File: src/rtl/instruction_fetch_unit.sv
// Instruction fetch stage: owns the PC, issues one memory request at a time, buffers one
// instruction under decoder back-pressure and squashes wrong-path fetches on redirect.
module instruction_fetch_unit #(
    parameter logic [31:0] RESET_PC = 32'h0000_0000
) (
    input  logic        sys_clk,
    input  logic        rst,
    output logic        imem_req,
    output logic [31:0] imem_addr,
    input  logic        imem_ready,
    input  logic        imem_rvalid,
    input  logic [31:0] imem_rdata,
    input  logic        stall_in,
    input  logic        redirect_valid,
    input  logic [31:0] redirect_pc,
    output logic [31:0] out_ins,
    output logic        out_is_stalling,
    output logic [31:0] out_pc
);

    typedef enum logic [1:0] {
        S_REQ  = 2'd0,
        S_WAIT = 2'd1,
        S_HOLD = 2'd2
    } state_t;

    state_t      state_r, state_nxt_s;
    logic [31:0] pc_r, pc_nxt_s;
    logic        kill_r, kill_nxt_s;
    logic [31:0] hold_ins_r, hold_ins_nxt_s;
    logic [31:0] out_ins_r, out_ins_nxt_s;
    logic        out_stall_r, out_stall_nxt_s;
    logic [31:0] out_pc_r, out_pc_nxt_s;
    logic [31:0] redirect_aligned_s;
    logic [31:0] pc_plus4_s;

    assign redirect_aligned_s = redirect_pc & 32'hFFFF_FFFC;
    assign pc_plus4_s         = pc_r + 32'd4;

    // Request is combinational on state; suppressed while reset is held.
    assign imem_req        = (state_r == S_REQ) && !rst;
    assign imem_addr       = pc_r;
    assign out_ins         = out_ins_r;
    assign out_is_stalling = out_stall_r;
    assign out_pc          = out_pc_r;

    // State, PC, kill flag, hold buffer and registered outputs.
    always_ff @(posedge sys_clk or posedge rst) begin
        if (rst) begin
            state_r     <= S_REQ;
            pc_r        <= RESET_PC & 32'hFFFF_FFFC;
            kill_r      <= 1'b0;
            hold_ins_r  <= 32'h0000_0000;
            out_ins_r   <= 32'h0000_0000;
            out_stall_r <= 1'b1;
            out_pc_r    <= 32'h0000_0000;
        end else begin
            state_r     <= state_nxt_s;
            pc_r        <= pc_nxt_s;
            kill_r      <= kill_nxt_s;
            hold_ins_r  <= hold_ins_nxt_s;
            out_ins_r   <= out_ins_nxt_s;
            out_stall_r <= out_stall_nxt_s;
            out_pc_r    <= out_pc_nxt_s;
        end
    end

    // Next-state logic; outputs default to a bubble so a valid word lasts one cycle.
    always_comb begin
        state_nxt_s     = state_r;
        pc_nxt_s        = pc_r;
        kill_nxt_s      = kill_r;
        hold_ins_nxt_s  = hold_ins_r;
        out_ins_nxt_s   = 32'h0000_0000;
        out_stall_nxt_s = 1'b1;
        out_pc_nxt_s    = 32'h0000_0000;
        case (state_r)
            S_REQ: begin
                if (redirect_valid) begin
                    pc_nxt_s = redirect_aligned_s;
                    // An accepted old-pc request still returns data that must be dropped.
                    if (imem_ready) begin
                        state_nxt_s = S_WAIT;
                        kill_nxt_s  = 1'b1;
                    end else begin
                        state_nxt_s = S_REQ;
                    end
                end else if (imem_ready) begin
                    state_nxt_s = S_WAIT;
                    kill_nxt_s  = 1'b0;
                end else begin
                    state_nxt_s = S_REQ;
                end
            end
            S_WAIT: begin
                if (redirect_valid) begin
                    pc_nxt_s = redirect_aligned_s;
                    if (imem_rvalid) begin
                        state_nxt_s = S_REQ;
                        kill_nxt_s  = 1'b0;
                    end else begin
                        kill_nxt_s  = 1'b1;
                    end
                end else if (imem_rvalid && kill_r) begin
                    kill_nxt_s  = 1'b0;
                    state_nxt_s = S_REQ;
                end else if (imem_rvalid && !stall_in) begin
                    out_ins_nxt_s   = imem_rdata;
                    out_stall_nxt_s = 1'b0;
                    out_pc_nxt_s    = pc_r;
                    pc_nxt_s        = pc_plus4_s;
                    state_nxt_s     = S_REQ;
                end else if (imem_rvalid) begin
                    hold_ins_nxt_s = imem_rdata;
                    state_nxt_s    = S_HOLD;
                end else begin
                    state_nxt_s = S_WAIT;
                end
            end
            S_HOLD: begin
                // Redirect wins over stall release: the held word is wrong-path.
                if (redirect_valid) begin
                    pc_nxt_s    = redirect_aligned_s;
                    state_nxt_s = S_REQ;
                end else if (!stall_in) begin
                    out_ins_nxt_s   = hold_ins_r;
                    out_stall_nxt_s = 1'b0;
                    out_pc_nxt_s    = pc_r;
                    pc_nxt_s        = pc_plus4_s;
                    state_nxt_s     = S_REQ;
                end else begin
                    state_nxt_s = S_HOLD;
                end
            end
            default: begin
                state_nxt_s = S_REQ;
                kill_nxt_s  = 1'b0;
            end
        endcase
    end

endmodule
File: config.mk
export PLATFORM = ihp-sg13g2
export DESIGN_NAME = instruction_fetch_unit
export DESIGN_NICKNAME = d
export VERILOG_FILES = /design/src/rtl/instruction_fetch_unit.sv
export SDC_FILE = /design/constraint.sdc
export NUM_CORES = 1
export LEC_CHECK = 0
export BUFFER_PORTS_ARGS = -buffer_cell sg13g2_buf_2
export CAP_MARGIN = 20
export CORE_MARGIN = 22
export CORE_UTILIZATION = 53
export DETAILED_ROUTE_END_ITERATION = 7
export PLACE_DENSITY = 0.82
export SYNTH_ARGS = -nofsm -noshare
export SYNTH_HDL_FRONTEND = slang
export SYNTH_SLANG_ARGS = --single-unit
File: constraint.sdc
create_clock -name sys_clk -period 4.1 [get_ports sys_clk]
set_input_delay 0.82 -clock sys_clk [delete_from_list [all_inputs] [get_ports sys_clk]]
set_output_delay 0.82 -clock sys_clk [all_outputs]
set_load 0.01 [all_outputs]
File: ihp-sg13g2_excerpts/config.mk
# From ihp-sg13g2/config.mk (excerpt)
# A value set with ?= is a default, which the design's own settings replace.
export DONT_USE_CELLS += \
sg13g2_lgcp_1 \
sg13g2_sighold \
sg13g2_slgcp_1 \
sg13g2_dfrbp_2
export MIN_ROUTING_LAYER    ?= Metal2
export MAX_ROUTING_LAYER    ?= Metal5
File: ihp-sg13g2_excerpts/tech.lef
# From ihp-sg13g2/lef/sg13g2_tech.lef (excerpt)
LAYER Metal2
  TYPE ROUTING ;
  DIRECTION VERTICAL ;
  PITCH 0.48 ;
  WIDTH 0.20 ;
END Metal2
LAYER Metal3
  TYPE ROUTING ;
  DIRECTION HORIZONTAL ;
  PITCH 0.42 ;
  WIDTH 0.20 ;
END Metal3
LAYER Metal4
  TYPE ROUTING ;
  DIRECTION VERTICAL ;
  PITCH 0.48 ;
  WIDTH 0.20 ;
END Metal4
LAYER Metal5
  TYPE ROUTING ;
  DIRECTION HORIZONTAL ;
  PITCH 0.42 ;
  WIDTH 0.20 ;
END Metal5
# From ihp-sg13g2/lef/sg13g2_stdcell.lef (excerpt)
SITE CoreSite
  CLASS CORE ;
  SIZE 0.48 BY 3.78 ;
END CoreSite
File: ihp-sg13g2_excerpts/setRC.tcl
# From ihp-sg13g2/setRC.tcl (excerpt)
# kohm/um and pF/um, for estimates until the routed wires are extracted.
set_layer_rc -layer Metal2 -resistance 2.53519E-03 -capacitance 1.69121E-04
set_layer_rc -layer Metal3 -resistance 1.54329E-03 -capacitance 1.82832E-04
set_layer_rc -layer Metal4 -resistance 6.31424E-04 -capacitance 1.66454E-04
set_layer_rc -layer Metal5 -resistance 6.84051E-04 -capacitance 8.57431E-05
set_wire_rc -signal -resistance 2.07259E-03 -capacitance 1.73072E-04
set_wire_rc -clock -resistance 2.48603E-03 -capacitance 1.44812E-04
File: ihp-sg13g2_excerpts/cells.lib
/* Parts of the Liberty data used for synthesis and timing (excerpt, values as in the source). It
   holds, for a selection of cell families, the type with the most instances after synthesis (run
   1). Some cells of the worst setup path after layout (run 1) are included. Delay tables are given
   for some arcs of that path. Other cells, attributes and tables are omitted. */
/* ihp-sg13g2/lib/sg13g2_stdcell_typ_1p20V_25C.lib */
library (sg13g2_stdcell_typ_1p20V_25C) {
  delay_model : table_lookup;
  capacitive_load_unit (1,pf);
  leakage_power_unit : "1pW";
  time_unit : "1ns";
  voltage_unit : "1V";
  input_threshold_pct_fall : 50;
  input_threshold_pct_rise : 50;
  nom_temperature : 25;
  nom_voltage : 1.2;
  output_threshold_pct_fall : 50;
  output_threshold_pct_rise : 50;
  slew_lower_threshold_pct_fall : 20;
  slew_lower_threshold_pct_rise : 20;
  slew_upper_threshold_pct_fall : 80;
  slew_upper_threshold_pct_rise : 80;
  operating_conditions (sg13g2_stdcell_typ_1p20V_25C) {
    process : 1;
    temperature : 25;
    voltage : 1.2;
  }
  lu_table_template (TIMING_DELAY_7x7ds1) {
    variable_1 : input_net_transition;
    variable_2 : total_output_net_capacitance;
  }
  cell (sg13g2_a21oi_1) {
    area : 9.072;
    pin (Y) {
      direction : "output";
      function : "!((A1*A2)+B1)";
      timing () {
        related_pin : "A2";
        timing_sense : negative_unate;
        timing_type : combinational;
        cell_rise (TIMING_DELAY_7x7ds1) {
          index_1 ("0.0186, 0.0966, 0.174, 0.3294, 0.6408, 1.263, 2.5074");
          index_2 ("0.001, 0.0234, 0.039, 0.0648, 0.108, 0.18, 0.3");
          values ( \
            "0.0549455, 0.186451, 0.276798, 0.42621, 0.675843, 1.09195, 1.7847", \
            "0.0831245, 0.219637, 0.310125, 0.459486, 0.709508, 1.12567, 1.81979", \
            "0.100136, 0.247476, 0.338835, 0.488364, 0.738427, 1.15533, 1.84734", \
            "0.12236, 0.296557, 0.393826, 0.546295, 0.796906, 1.21322, 1.90683", \
            "0.149599, 0.375366, 0.487611, 0.654506, 0.914106, 1.33362, 2.02739", \
            "0.180584, 0.486707, 0.627909, 0.826543, 1.11728, 1.56075, 2.26428", \
            "0.221985, 0.635455, 0.826465, 1.08257, 1.43728, 1.94731, 2.70578" \
          );
        }
      }
    }
    pin (A1) {
      direction : "input";
      capacitance : 0.00301392;
    }
    pin (A2) {
      direction : "input";
      capacitance : 0.00304949;
    }
    pin (B1) {
      direction : "input";
      capacitance : 0.00287829;
    }
  }
  cell (sg13g2_a22oi_1) {
    area : 10.8486;
    cell_leakage_power : 138.865;
    pin (Y) {
      direction : "output";
      function : "!((A1*A2)+(B1*B2))";
    }
    pin (A1) {
      direction : "input";
      capacitance : 0.00310361;
    }
    pin (A2) {
      direction : "input";
      capacitance : 0.00309569;
    }
    pin (B1) {
      direction : "input";
      capacitance : 0.00303787;
    }
    pin (B2) {
      direction : "input";
      capacitance : 0.00301539;
    }
  }
  cell (sg13g2_buf_2) {
    area : 9.072;
    pin (X) {
      direction : "output";
      function : "A";
      timing () {
        related_pin : "A";
        timing_sense : positive_unate;
        timing_type : combinational;
        cell_rise (TIMING_DELAY_7x7ds1) {
          index_1 ("0.0186, 0.0966, 0.174, 0.3294, 0.6408, 1.263, 2.5074");
          index_2 ("0.001, 0.0468, 0.078, 0.1296, 0.216, 0.36, 0.6");
          values ( \
            "0.0560683, 0.126202, 0.169967, 0.241918, 0.362315, 0.562233, 0.895548", \
            "0.0935084, 0.164723, 0.20844, 0.280341, 0.400506, 0.601202, 0.934418", \
            "0.117733, 0.190429, 0.234213, 0.306203, 0.42641, 0.626761, 0.960431", \
            "0.152792, 0.229717, 0.272788, 0.344359, 0.46425, 0.664215, 0.997503", \
            "0.200937, 0.287749, 0.330368, 0.401223, 0.520785, 0.719891, 1.05289", \
            "0.26609, 0.368462, 0.411913, 0.48229, 0.601108, 0.800279, 1.13212", \
            "0.354724, 0.48041, 0.528316, 0.600564, 0.719995, 0.917843, 1.24889" \
          );
        }
      }
    }
    pin (A) {
      direction : "input";
      capacitance : 0.00261926;
    }
  }
  cell (sg13g2_dfrbpq_1) {
    area : 48.9888;
    cell_leakage_power : 510.516;
    pin (Q) {
      direction : "output";
      function : "IQ";
    }
    pin (CLK) {
      direction : "input";
      capacitance : 0.00276968;
    }
    pin (D) {
      direction : "input";
      capacitance : 0.00141962;
    }
    pin (RESET_B) {
      direction : "input";
      capacitance : 0.00508666;
    }
    ff (IQ,IQN) {
      clear : "RESET_B'";
      clocked_on : "CLK";
      next_state : "D";
    }
  }
  cell (sg13g2_nor2_1) {
    area : 7.2576;
    cell_leakage_power : 82.9235;
    pin (Y) {
      direction : "output";
      function : "!(A+B)";
    }
    pin (A) {
      direction : "input";
      capacitance : 0.00304068;
    }
    pin (B) {
      direction : "input";
      capacitance : 0.00291906;
    }
  }
  cell (sg13g2_o21ai_1) {
    area : 9.072;
    cell_leakage_power : 126.64;
    pin (Y) {
      direction : "output";
      function : "!((A1+A2)*B1)";
    }
    pin (A1) {
      direction : "input";
      capacitance : 0.00337155;
    }
    pin (A2) {
      direction : "input";
      capacitance : 0.0033406;
    }
    pin (B1) {
      direction : "input";
      capacitance : 0.00320963;
    }
  }
}
Word level (Yosys, flattened, before mapping)
Cells that the tools add are included.
{ "word_totals": {"ff_bits": 132, "in_bits": 70} }
{ "classes": {"eq_ne": 9, "mux": 41, "n_bitwise": 4, "n_reduce_logical": 10, "n_addsub": 1} }
{ "ops": {"columns": ["cell", "count"], "rows": [
  ["$mux W32", 16],
  ["$pmux W32 S2", 2],
  ["$pmux W32 S3", 1],
  ["$add A32 B3 Y32 const B", 1],
  ["$ne A3 B3 Y1 const B", 5],
  ["$mux W2", 7],
  ["$mux W1", 12],
  ["$reduce_and A5 Y1", 2],
  ["$pmux W2 S3", 1],
  ["$ne A2 B2 Y1 const B", 2],
  ["$not A1 Y1", 4],
  ["$logic_and A1 B1 Y1", 3],
  ["$pmux W1 S3", 1],
  ["$reduce_and A3 Y1", 1],
  ["$reduce_bool A3 Y1", 1],
  ["$eq A2 B1 Y1 const B", 1],
  ["$eq A2 B2 Y1 const B", 1],
  ["$logic_not A1 Y1", 2],
  ["$logic_not A2 Y1", 1],
  ["$pmux W1 S2", 1]
]} }

Longest topological paths before layout
Gate-level depths: netlist (run 1).
{ "logic_depth": {"depth_word": 6, "ltp_mapped": 8} }

Worst setup path before layout (run 1)
OpenSTA, ideal clock, no wires.
{ "synth_path": {"path_kind": "in2reg", "start": "in imem_rvalid", "end": "reg pc_r[31] (netlist: imem_addr[31])", "stages": 7, "t_arrival_ns": 1.609, "n_path_buf": 2, "path_slack_ns": 2.359, "path_cell_list": "nor2b_1 -> o21ai_1 -> a21o_1 -> buf_1 -> buf_1 -> o21ai_1 -> nand4_1"} }
{ "synth_between": {"elab_chain_len": 3, "word_cells_on_any_way": 5} }
{ "synth_rtl": {"columns": ["item", "line_no", "rtl"], "rows": [
  ["start: declaration", "11", "input logic imem_rvalid,"],
  ["$logic_and A1 B1 Y1, on equally long branches", "107, 104", null],
  ["$ne A3 B3 Y1 (no source line)", null, null],
  ["$reduce_and A5 Y1 (no source line) (*)", null, null],
  ["end signal: assignment", "51", "pc_r <= RESET_PC & 32'hFFFF_FFFC;"],
  ["end signal: assignment", "59", "pc_r <= pc_nxt_s;"],
  ["end: declaration", "28", "logic [31:0] pc_r, pc_nxt_s;"]
]} }
Mark *: on every way between the ends. The rest lies on a longest branch, timed or not.
A chain may end at the register's enable or synchronous reset.

Worst setup path after layout (run 1)
{ "layout_path": {"start": "in imem_rvalid", "end": "reg pc_r[7] (netlist: imem_addr[7])"} }
Same word-level chain as after synthesis.

Cells and area after synthesis (run 1), for the excerpt's cell types
{ "synth_cell_usage": {"columns": ["cell", "count", "area_um2"], "rows": [
  ["dfrbpq_1", 129, 6319.6],
  ["nor2_1", 48, 348.4],
  ["a22oi_1", 44, 477.3],
  ["o21ai_1", 39, 353.8],
  ["a21oi_1", 22, 199.6],
  ["buf_2", 19, 172.4],
  ["other types (29)", 241, 2612.7],
  ["total", 542, 10483.8]
]} }

Slew, load and delay along the final worst setup path (run 1)
Loads are pin plus wire capacitance. Wire resistance can move a delay away from a plain table lookup.
{ "layout_path_start": {"path_kind": "in2reg", "input_arrival_ns": 0.8200} }
{ "layout_path_arcs": {"columns": ["cell", "arc", "edges", "wire_delay_in_ns", "input_slew_ns", "load_pF", "arc_delay_ns"], "rows": [
  ["buf_2", "A->X", "rise->rise", 0.0001, 0.0001, 0.0135, 0.0662],
  ["nor2b_1", "B_N->Y", "rise->rise", 0.0001, 0.0372, 0.0237, 0.2130],
  ["o21ai_1", "A2->Y", "rise->fall", 0.0003, 0.2078, 0.0087, 0.1230],
  ["a21oi_1", "A2->Y", "fall->rise", 0.0001, 0.0807, 0.0326, 0.2662],
  ["buf_1", "A->X", "rise->rise", 0.0006, 0.2881, 0.0388, 0.2366],
  ["buf_1", "A->X", "rise->rise", 0.0013, 0.1644, 0.0268, 0.1776],
  ["buf_1", "A->X", "rise->rise", 0.0002, 0.1160, 0.0383, 0.1962],
  ["a21oi_1", "A1->Y", "rise->fall", 0.0004, 0.1616, 0.0073, 0.1186],
  ["a21oi_1", "B1->Y", "fall->rise", 0.0001, 0.0824, 0.0029, 0.0786]
]} }
{ "layout_capture": {"t_arrival_ns": 2.2994, "t_required_ns": 4.3349, "path_slack_ns": 2.0355} }

==> results.tsv, run 1 <==
stage	metric	value	unit
run_status	violations	fanout limit	
finish	finalNonFillerCells	769	
logic_synthesis	synth-seq-area-share	60.3	%
sta	fin_setup_tns	0	ps
logic_synthesis	synth_cell_types	35	
clocking	cts.sinks	129	
global_routing	grt_pass1_wl	36000	um
logic_synthesis	syn_avg_cell_area	19.3	um^2
flow_run	maxCapViolations	0	
setup_path	critPathCaptureType	register	
logic_synthesis	ys_top_cells_by_count	129 x dfrbpq_1, 48 x nor2_1, 44 x a22oi_1, 39 x o21ai_1, 33 x nor3_1	
die	die_y	185	um
sta	drv_fanout	1	
finish	fin_nets	840	
global_routing	busiest_layer	Metal2	
sta	finalClockSkew	15.6	ps
logic_synthesis	syn_inst	542	
sta	slew_headroom	84.4	%
setup_path	endpoint	imem_addr[7]	
die	core_area	0.0196	mm^2
routing	ant_nets	0	
power	switching_share	21.5	%
clocking	clk_pin_slew_worst_paths	20	ps
place	hpwl	17800	um
power	seqPwrFrac	50.5	%
routing	drt_wl_total	23900	um
place	numPortBuffers	163	
logic_synthesis	ys_seq_elements	129	
logic_synthesis	ys.flop_type	dfrbpq_1	
routing	vias_per_cell	6.50	
setup_path	rr_worst_depth	9	
die	dieArea	0.0341	mm^2
power	powerDensity	333	mW/mm^2
logic_synthesis	synth.cell_area	0.0105	mm^2
power	p_comb_share	13.4	%
min_path	min-delay-path-class	register to register	
global_routing	antenna_found_initial	0	
clocking	cts_resized	0	
global_routing	globalRouteTotalUtil	9.38	%
setup_path	crit_fanout	8	
clocking	worstSkewPairLatency	370	ps
finish	antenna_cells	0	
routing	drc	0	
die	num_io_pins	168	
sta	setup_viol	0	
sta	fmax	484	MHz
sta	layout_min_cycle_time	2060	ps
sta	drv_slew	0	
logic_synthesis	synth_warnings	1	
sta	worst_pin_slew	392	ps
power	peakVddDrop	8.92	mV
die	rows	37	
die	die_w	185	um
setup_path	cp-start-kind	input pin	
sta	rsz0062_at_grt	no	
place	place_congestion	0.576	
clocking	cts-buffers-inserted	49	
die	n_tap_cell	0	
global_routing	metal3_usage	15.0	%
sta	hold_viol_final	0	
clocking	clk_path_buf_depth	3	
routing	vias	4995	
setup_path	r2r_slack	2340	ps
clocking	postCtsSetupRepairBufs	0	
min_path	holdCritStartpoint	hold_ins_r[31]	
clocking	cts_tree	done	
setup_path	critical_path_class	input pin to register	
clocking	root_buffer	buf_8	
global_routing	grt_util_metal4	0.214	%
power	p_leak	0.497	uW
setup_path	crit_start	imem_rvalid	
logic_synthesis	synth_top_area_share	60.3	%
die	initial_core_util	53.5	%
logic_synthesis	synth_area_leader_cell	dfrbpq_1	
sta	finalCritPeriodShare	50.4	%
routing	wl_per_cell	31.1	um
power	p_clk_share	36.1	%
run_status	outcome	finished with violations	
setup_path	r2r-end	imem_addr[7]	
clocking	holdBufCountCts	0	
clocking	htree_levels	5	
finish	area_growth_syn_to_layout	28.4	%
place	dpl.cell_count	719	
global_routing	overflow	0	
logic_synthesis	synth.area.top_cells	dfrbpq_1 60%, mux2_1 5.5%, a22oi_1 4.6%, o21ai_1 3.4%, nor2_1 3.3%	
logic_synthesis	post-synth-top-count-cell	dfrbpq_1	
routing	drt_iter0_drc	347	
setup_path	worstReg2RegStart	state_r[0]	
power	p_switching	966	uW
sta	hold_slack	302	ps
power	p_int	3520	uW
global_routing	grt_pass1_vias	5130	
global_routing	grt_use_metal2	23.3	%
routing	first_pass_iters	5	
finish	drive_gt1_share	28.7	%
global_routing	grt_max_degree	17	
setup_path	arrival	2300	ps
setup_path	worstPathRequired	4330	ps
==> state kept, by name, indices dropped and copies added, names as in the netlist <==
name	count
out_is_stalling	1
state_r	2
kill_r	1
hold_ins_r	32
out_pc	31
out_ins	32
imem_addr	30
==> cells in the final DEF (no fill, tap or decap), drive strengths merged, types with 11 or more instances in the layout <==
| cell | n |
|---|---|
| nand4 | 13 |
| mux2 | 32 |
| nand3 | 16 |
| and2 | 23 |
| inv | 21 |
| nor4 | 11 |
| nand2 | 14 |
| dfrbpq | 129 |
| o21ai | 39 |
| nor3 | 34 |
| buf | 275 |
| a22oi | 44 |
| a21oi | 23 |
| nor2 | 50 |
==> power groups by stage <==
stage                     sequential [uW]  combinational (uW)  clock [uW]
after floorplan                      2250                 381           0
after global placement               2260                 577           0
after detailed placement             2270                 593           0
after CTS                            2260                 603        1630
after global routing                 2290                 661        1690
final                                2270                 600        1620
==> layout make-up <==
cell class | count | area (um^2)
timing repair buffer | 226 | 1940
inverter | 20 | 109
tie | 3 | 21.8
sequential | 129 | 6320
multi-input combinational | 341 | 3570
fill | 872 | 6140
clock buffer | 49 | 1500
clock inverter | 1 | 5.44
==> cells by family after synthesis <==
logic type	count (synthesis)	synth area share (%)
buffers and inverters	71	5.62
xor gates and xnor gates	1	0.138
muxes	32	5.54
DFF	129	60.3
other	1	0.0692
AOI/OAI and AO/OA	118	11.5
and+or+nand+nor	190	16.9
==> stage by stage <==
stage | setup slack (ps) | util [%] | power [uW] | cell area, um^2
floorplan | 866 | - | 2640 | 10500
global placement | 1790 | 61.0 | 2830 | 12000
detailed placement | 1760 | 61.0 | 2860 | 12000
CTS | 2070 | 68.7 | 4500 | 13500
global route | 1860 | 68.7 | 4650 | 13500
finish | 2040 | 68.7 | 4490 | 13500
==> worst min path at each step <==
| stage | end | cells past startpoint | slack (ps) |
|---|---|---|---|
| finish | out_ins[31] | 2 | 300 |
| global route | out_ins[31] | 2 | 280 |
| CTS | out_ins[31] | 2 | 290 |
| detailed placement | out_ins[23] | 2 | 290 |
| global placement | out_ins[23] | 2 | 290 |
| floorplan | out_ins[0] | 2 | 280 |
==> per-layer routing <==
metal	wire (um)	share of wire (%)
Metal5	12	0.050
Metal4	791	3.3
Metal3	11000	46
Metal2	12100	51
==> critical path, stage by stage <==
cell and delay [ps]:
buf_2 70, nor2b_1 210, o21ai_1 120, a21oi_1 270
buf_1 240, buf_1 180, buf_1 200, a21oi_1 120
a21oi_1 80
No activity file was read; power rests on OpenSTA's default activity.
==> run 2: changes to the inputs <==
==> constraint.sdc (replaced) <==
create_clock -name sys_clk -period 2.2 [get_ports sys_clk]
set_input_delay 0.44 -clock sys_clk [delete_from_list [all_inputs] [get_ports sys_clk]]
set_output_delay 0.44 -clock sys_clk [all_outputs]
set_load 0.01 [all_outputs]
==> results.tsv, run 2 (same netlist as run 1, synthesis figures left out) <==
stage	metric	value	unit	change
power	peakVddDrop	4.54	mV	was 8.92 mV
sta	drv_slew	0		unchanged
clocking	root_buffer	buf_8		unchanged
clocking	clk_path_buf_depth	3		unchanged
setup_path	cp-start-kind	register		was input pin
setup_path	critPathCaptureType	register		unchanged
sta	drv_fanout	1		unchanged
finish	area_growth_syn_to_layout	30.0	%	was 28.4%
die	die_w	185	um	unchanged
finish	n_fill_cell	836		was 872
routing	drt_wl_total	24200	um	was 23900 um
routing	ant_nets	0		unchanged
sta	fmax	614	MHz	
clocking	worstSkewPairLatency	360	ps	was 370 ps
sta	setup_viol	0		unchanged
routing	vias_per_cell	6.43		was 6.50
global_routing	grt_util_metal4	0.0935	%	was 0.214%
sta	hold_slack	267	ps	was 302 ps
die	initial_core_util	53.5	%	unchanged
setup_path	rr_worst_depth	5		was 9
sta	finalCritPeriodShare	74.0	%	
power	powerDensity	615	mW/mm^2	was 333 mW/mm^2
sta	layout_min_cycle_time	1630	ps	
die	dieArea	0.0341	mm^2	unchanged
global_routing	grt_pass1_wl	37000	um	was 36000 um
clocking	htree_levels	5		unchanged
sta	slew_headroom	85.1	%	was 84.4%
global_routing	globalRouteTotalUtil	9.56	%	was 9.38%
routing	wl_per_cell	30.8	um	was 31.1 um
flow_run	maxCapViolations	0		unchanged
setup_path	crit_fanout	7		was 8
sta	fin_setup_tns	0	ps	unchanged
setup_path	worstReg2RegStart	imem_addr[3]		was state_r[0]
clocking	clk_pin_slew_worst_paths	20	ps	about the same
clocking	cts-buffers-inserted	49		unchanged
die	rows	37		unchanged
setup_path	critical_path_class	register to register		was input pin to register
clocking	cts_tree	done		unchanged
routing	first_pass_iters	5		unchanged
finish	antenna_cells	0		unchanged
routing	drt_iter0_drc	410		was 347
min_path	holdCritStartpoint	redirect_valid		was hold_ins_r[31]
global_routing	grt_use_metal2	23.8	%	was 23.3%
finish	drive_gt1_share	29.4	%	was 28.7%
place	numPortBuffers	163		unchanged
min_path	min-delay-path-class	input pin to register		was register to register
global_routing	metal3_usage	15.3	%	was 15.0%
routing	drc	0		unchanged
setup_path	r2r_slack	570	ps	was 2340 ps
global_routing	busiest_layer	Metal2		unchanged
die	die_y	185	um	unchanged
finish	fin_nets	858		was 840
routing	vias	5059		was 4995
clocking	cts_resized	0		unchanged
die	core_area	0.0196	mm^2	unchanged
run_status	outcome	finished with violations		unchanged
finish	final_common_cell	buf_2		unchanged
min_path	holdPathStages	2		unchanged
power	p_leak	0.492	uW	was 0.497 uW
global_routing	grt_max_degree	17		unchanged
clocking	postCtsSetupRepairBufs	0		unchanged
place	place_congestion	0.576		about the same
clocking	cts.sinks	129		unchanged
sta	finalClockSkew	7.69	ps	was 15.6 ps
setup_path	r2r-end	imem_addr[23]		was imem_addr[7]
run_status	violations	fanout limit		unchanged
sta	rsz0062_at_grt	no		unchanged
die	num_io_pins	168		unchanged
die	n_tap_cell	0		unchanged
finish	final_cell_mix	171 x buf_2, 129 x dfrbpq_1, 72 x buf_1		was 163 x buf_2, 129 x dfrbpq_1, 63 x buf_1
global_routing	grt_pass1_vias	5228		was 5130
min_path	min_to	state_r[1]		was out_ins[31]
sta	hold_viol_final	0		unchanged
place	hpwl	18400	um	was 17800 um
setup_path	arrival	1830	ps	was 2300 ps
setup_path	worstPathRequired	2400	ps	was 4330 ps
global_routing	antenna_found_initial	0		unchanged
sta	worst_pin_slew	374	ps	was 392 ps
global_routing	overflow	0		unchanged
clocking	holdBufCountCts	0		unchanged
## run 2: area by class of cell
class | instances | area [um^2] | share of cell area [%]
Inverter | 20 | 111 | 0.812
Multi-Input combinational cell | 341 | 3570 | 26.2
Clock buffer | 49 | 1500 | 11.0
Sequential cell | 129 | 6320 | 46.4
Tie cell | 3 | 21.8 | 0.160
Timing Repair Buffer | 244 | 2100 | 15.4
Clock inverter | 1 | 5.44 | 0.0399
## run 2: worst max-delay path by stage
stage / startpoint / endpoint / slack [ps] / depth (start not counted)
after detailed placement: imem_rvalid / imem_addr[10] / 430 / 8
after global placement: imem_rvalid / imem_addr[2] / 510 / 8
final: imem_addr[3] / imem_addr[23] / 570 / 5
after CTS: state_r[0] / imem_addr[29] / 600 / 7
after floorplan: rst / hold_ins_r[0] / 420 / 1
after global routing: state_r[0] / imem_addr[29] / 420 / 7
## run 2: worst max-delay path: stages, from the launching register on
cell and delay [ps]:
dfrbpq_1 250, and4_1 300, nand4_1 360, nor4_1 290
o21ai_1 110, a221oi_1 170
## run 2: per-stage QoR
step / worst slack [ps] / utilization (%) / area (um^2) / total power, uW / std cells
floorplan: 423 / - / 10500 / 4900 / 544
global placement: 513 / 61.8 / 12100 / 5310 / 736
detailed placement: 428 / 61.8 / 12100 / 5380 / 737
CTS: 596 / 69.5 / 13600 / 8400 / 787
global route: 423 / 69.5 / 13600 / 8700 / 787
finish: 572 / 69.5 / 13600 / 8380 / 787
## run 2: report_power, final
| group | internal [uW] | switching (uW) |
|---|---|---|
| clock network | 2150 | 846 |
| logic | 525 | 634 |
| registers | 3910 | 317 |
| total | 6590 | 1800 |
## run 2: layer usage
metal / routed length [um] / up-vias / part of all wire (%)
Metal5: 0 / - / 0
Metal4: 895 / 0 / 3.7
Metal3: 11200 / 198 / 46
Metal2: 12100 / 2345 / 50
Metal1: - / 2516 / -
==> run 3: changes to the inputs <==
==> constraint.sdc (replaced) <==
create_clock -name sys_clk -period 1.5 [get_ports sys_clk]
set_input_delay 0.3 -clock sys_clk [delete_from_list [all_inputs] [get_ports sys_clk]]
set_output_delay 0.3 -clock sys_clk [all_outputs]
set_load 0.01 [all_outputs]
==> results.tsv, run 3 (same netlist as run 1, synthesis figures left out) <==
stage	metric	value	unit	change
routing	drt_wl_total	25000	um	was 24200 um
setup_path	critPathCaptureType	register		unchanged
die	dieArea	0.0341	mm^2	unchanged
clocking	worstSkewPairLatency	370	ps	was 360 ps
global_routing	grt_max_degree	17		unchanged
setup_path	crit_slowest_cell	nor4_1		was nand4_1
setup_path	arrival	1590	ps	was 1830 ps
clocking	cts-buffers-inserted	49		unchanged
setup_path	path_cells	and4_1 -> nand4_1 -> nor4_1 -> o21ai_1 -> a221oi_1		unchanged
power	p_clk_share	35.4	%	was 35.7%
finish	fin_nets	886		was 858
die	n_tap_cell	0		unchanged
clocking	cts_tree	done		unchanged
clocking	holdBufCountCts	0		unchanged
run_status	outcome	finished with violations		unchanged
sta	hold_viol_final	0		unchanged
die	die_w	185	um	unchanged
sta	drv_slew	0		unchanged
min_path	min-delay-path-class	input pin to register		unchanged
global_routing	grt_pass1_vias	5294		was 5228
clocking	root_buffer	buf_8		unchanged
routing	drt_iter0_drc	349		was 410
die	die_y	185	um	unchanged
routing	first_pass_iters	4		was 5
power	p_comb_share	14.8	%	was 13.8%
sta	fin_ws	127	ps	was 572 ps
sta	layout_min_cycle_time	1370	ps	was 1630 ps
finish	drive_gt1_share	29.8	%	was 29.4%
finish	area_growth_syn_to_layout	33.0	%	was 30.0%
place	place_congestion	0.569		was 0.576
sta	rsz0062_at_grt	yes		was no
die	core_area	0.0196	mm^2	unchanged
global_routing	globalRouteTotalUtil	9.85	%	was 9.56%
sta	drv_fanout	1		unchanged
finish	fin_util	71.1	%	was 69.5%
setup_path	worstPathRequired	1720	ps	was 2400 ps
power	peakVddDrop	9.34	mV	was 4.54 mV
clocking	cts.sinks	129		unchanged
routing	wl_per_cell	30.7	um	was 30.8 um
routing	vias	5200		was 5059
setup_path	critical_path_class	register to register		unchanged
sta	worst_pin_slew	298	ps	was 374 ps
sta	slew_headroom	88.1	%	was 85.1%
sta	fin_setup_tns	0	ps	unchanged
clocking	clk_path_buf_depth	3		unchanged
sta	finalCritPeriodShare	91.5	%	was 74.0%
global_routing	grt_pass1_wl	38200	um	was 37000 um
sta	fmax	728	MHz	was 614 MHz
power	p_leak	0.473	uW	was 0.492 uW
power	p_int	9740	uW	was 6590 uW
finish	final_common_cell	buf_2		unchanged
power	p_switching	2670	uW	was 1800 uW
die	num_io_pins	168		unchanged
global_routing	overflow	0		unchanged
setup_path	crit_fanout	6		was 7
place	post-place-ws	48.4	ps	was 428 ps
die	rows	37		unchanged
sta	finalClockSkew	11.6	ps	was 7.69 ps
place	hpwl	18800	um	was 18400 um
die	initial_core_util	53.5	%	unchanged
setup_path	cp-start-kind	register		unchanged
run_status	violations	fanout limit		unchanged
clocking	htree_levels	5		unchanged
clocking	clk_pin_slew_worst_paths	20	ps	about the same
place	numPortBuffers	163		unchanged
flow_run	maxCapViolations	0		unchanged
finish	final_cell_mix	175 x buf_2, 129 x dfrbpq_1, 90 x buf_1		was 171 x buf_2, 129 x dfrbpq_1, 72 x buf_1
routing	ant_nets	0		unchanged
power	powerDensity	890	mW/mm^2	was 615 mW/mm^2
sta	setup_viol	0		unchanged
power	seqPwrFrac	49.8	%	was 50.4%
power	switching_share	21.5	%	was 21.4%
routing	drc	0		unchanged
finish	antenna_cells	0		unchanged
routing	vias_per_cell	6.38		was 6.43
setup_path	max_stage_delay	300	ps	was 360 ps
global_routing	antenna_found_initial	0		unchanged
## run 3: worst paths after layout
check / startpoint / end / slack [ps] / cells after the start
min reg2reg: hold_ins_r[7] / out_ins[7] / 300 / 2
max in group asynchronous: rst / imem_addr[12] / 820 / 4
min in group asynchronous: rst / out_pc[22] / 310 / 3
max: imem_addr[2] / imem_addr[23] / 130 / 5
max reg2reg: imem_addr[2] / imem_addr[23] / 130 / 5
min: redirect_valid / state_r[1] / 130 / 2
## run 3: what timing repair did
item                       4_1_cts  5_1_grt
hold endpoints to repair         0        0
setup buffers                    0        6
resized for setup                0        2
setup endpoints to repair        0        4
## run 3: per-stage QoR
| stage | std cells | total power, uW | hold WS (ps) | instance area, um^2 |
|---|---|---|---|---|
| finish | 815 | 12400 | 126 | 13900 |
| global route | 815 | 12900 | 105 | 13900 |
| CTS | 809 | 12400 | 114 | 13900 |
| detailed placement | 759 | 7970 | 295 | 12400 |
| global placement | 759 | 7880 | 292 | 12400 |
| floorplan | 544 | 7180 | 281 | 10500 |
## run 3: critical path, delay by kind of cell, from the launching register on
kind               cells  cell delay [ps]
DFF                    1              230
AOI/OAI and AO/OA      2              220
and+or+nand+nor        3              780
## run 3: per-layer routing
metal | global-route usage (%) | routed length [um] | part of all wire [%] | vias to the layer above
Metal5 | 0 | 33 | 0.13 | -
Metal4 | 0.120 | 1100 | 4.4 | 2
Metal3 | 15.6 | 11400 | 45 | 177
Metal2 | 24.7 | 12500 | 50 | 2455
Metal1 | - | - | - | 2566
## run 3: area by class of cell
cell class / count / area, um^2
Sequential cell: 129 / 6320
Fill cell: 848 / 5660
Tie cell: 3 / 21.8
Timing Repair Buffer: 272 / 2400
Clock buffer: 49 / 1500
Multi-Input combinational cell: 341 / 3580
Inverter: 20 / 114
Clock inverter: 1 / 5.44
## run 3: power by group through the flow
| stage | Combinational (uW) | Sequential [uW] | Clock [uW] |
|---|---|---|---|
| floorplan | 1040 | 6130 | 0 |
| global placement | 1740 | 6150 | 0 |
| detailed placement | 1790 | 6190 | 0 |
| CTS | 1820 | 6170 | 4430 |
| global route | 2020 | 6250 | 4600 |
| finish | 1840 | 6170 | 4390 |
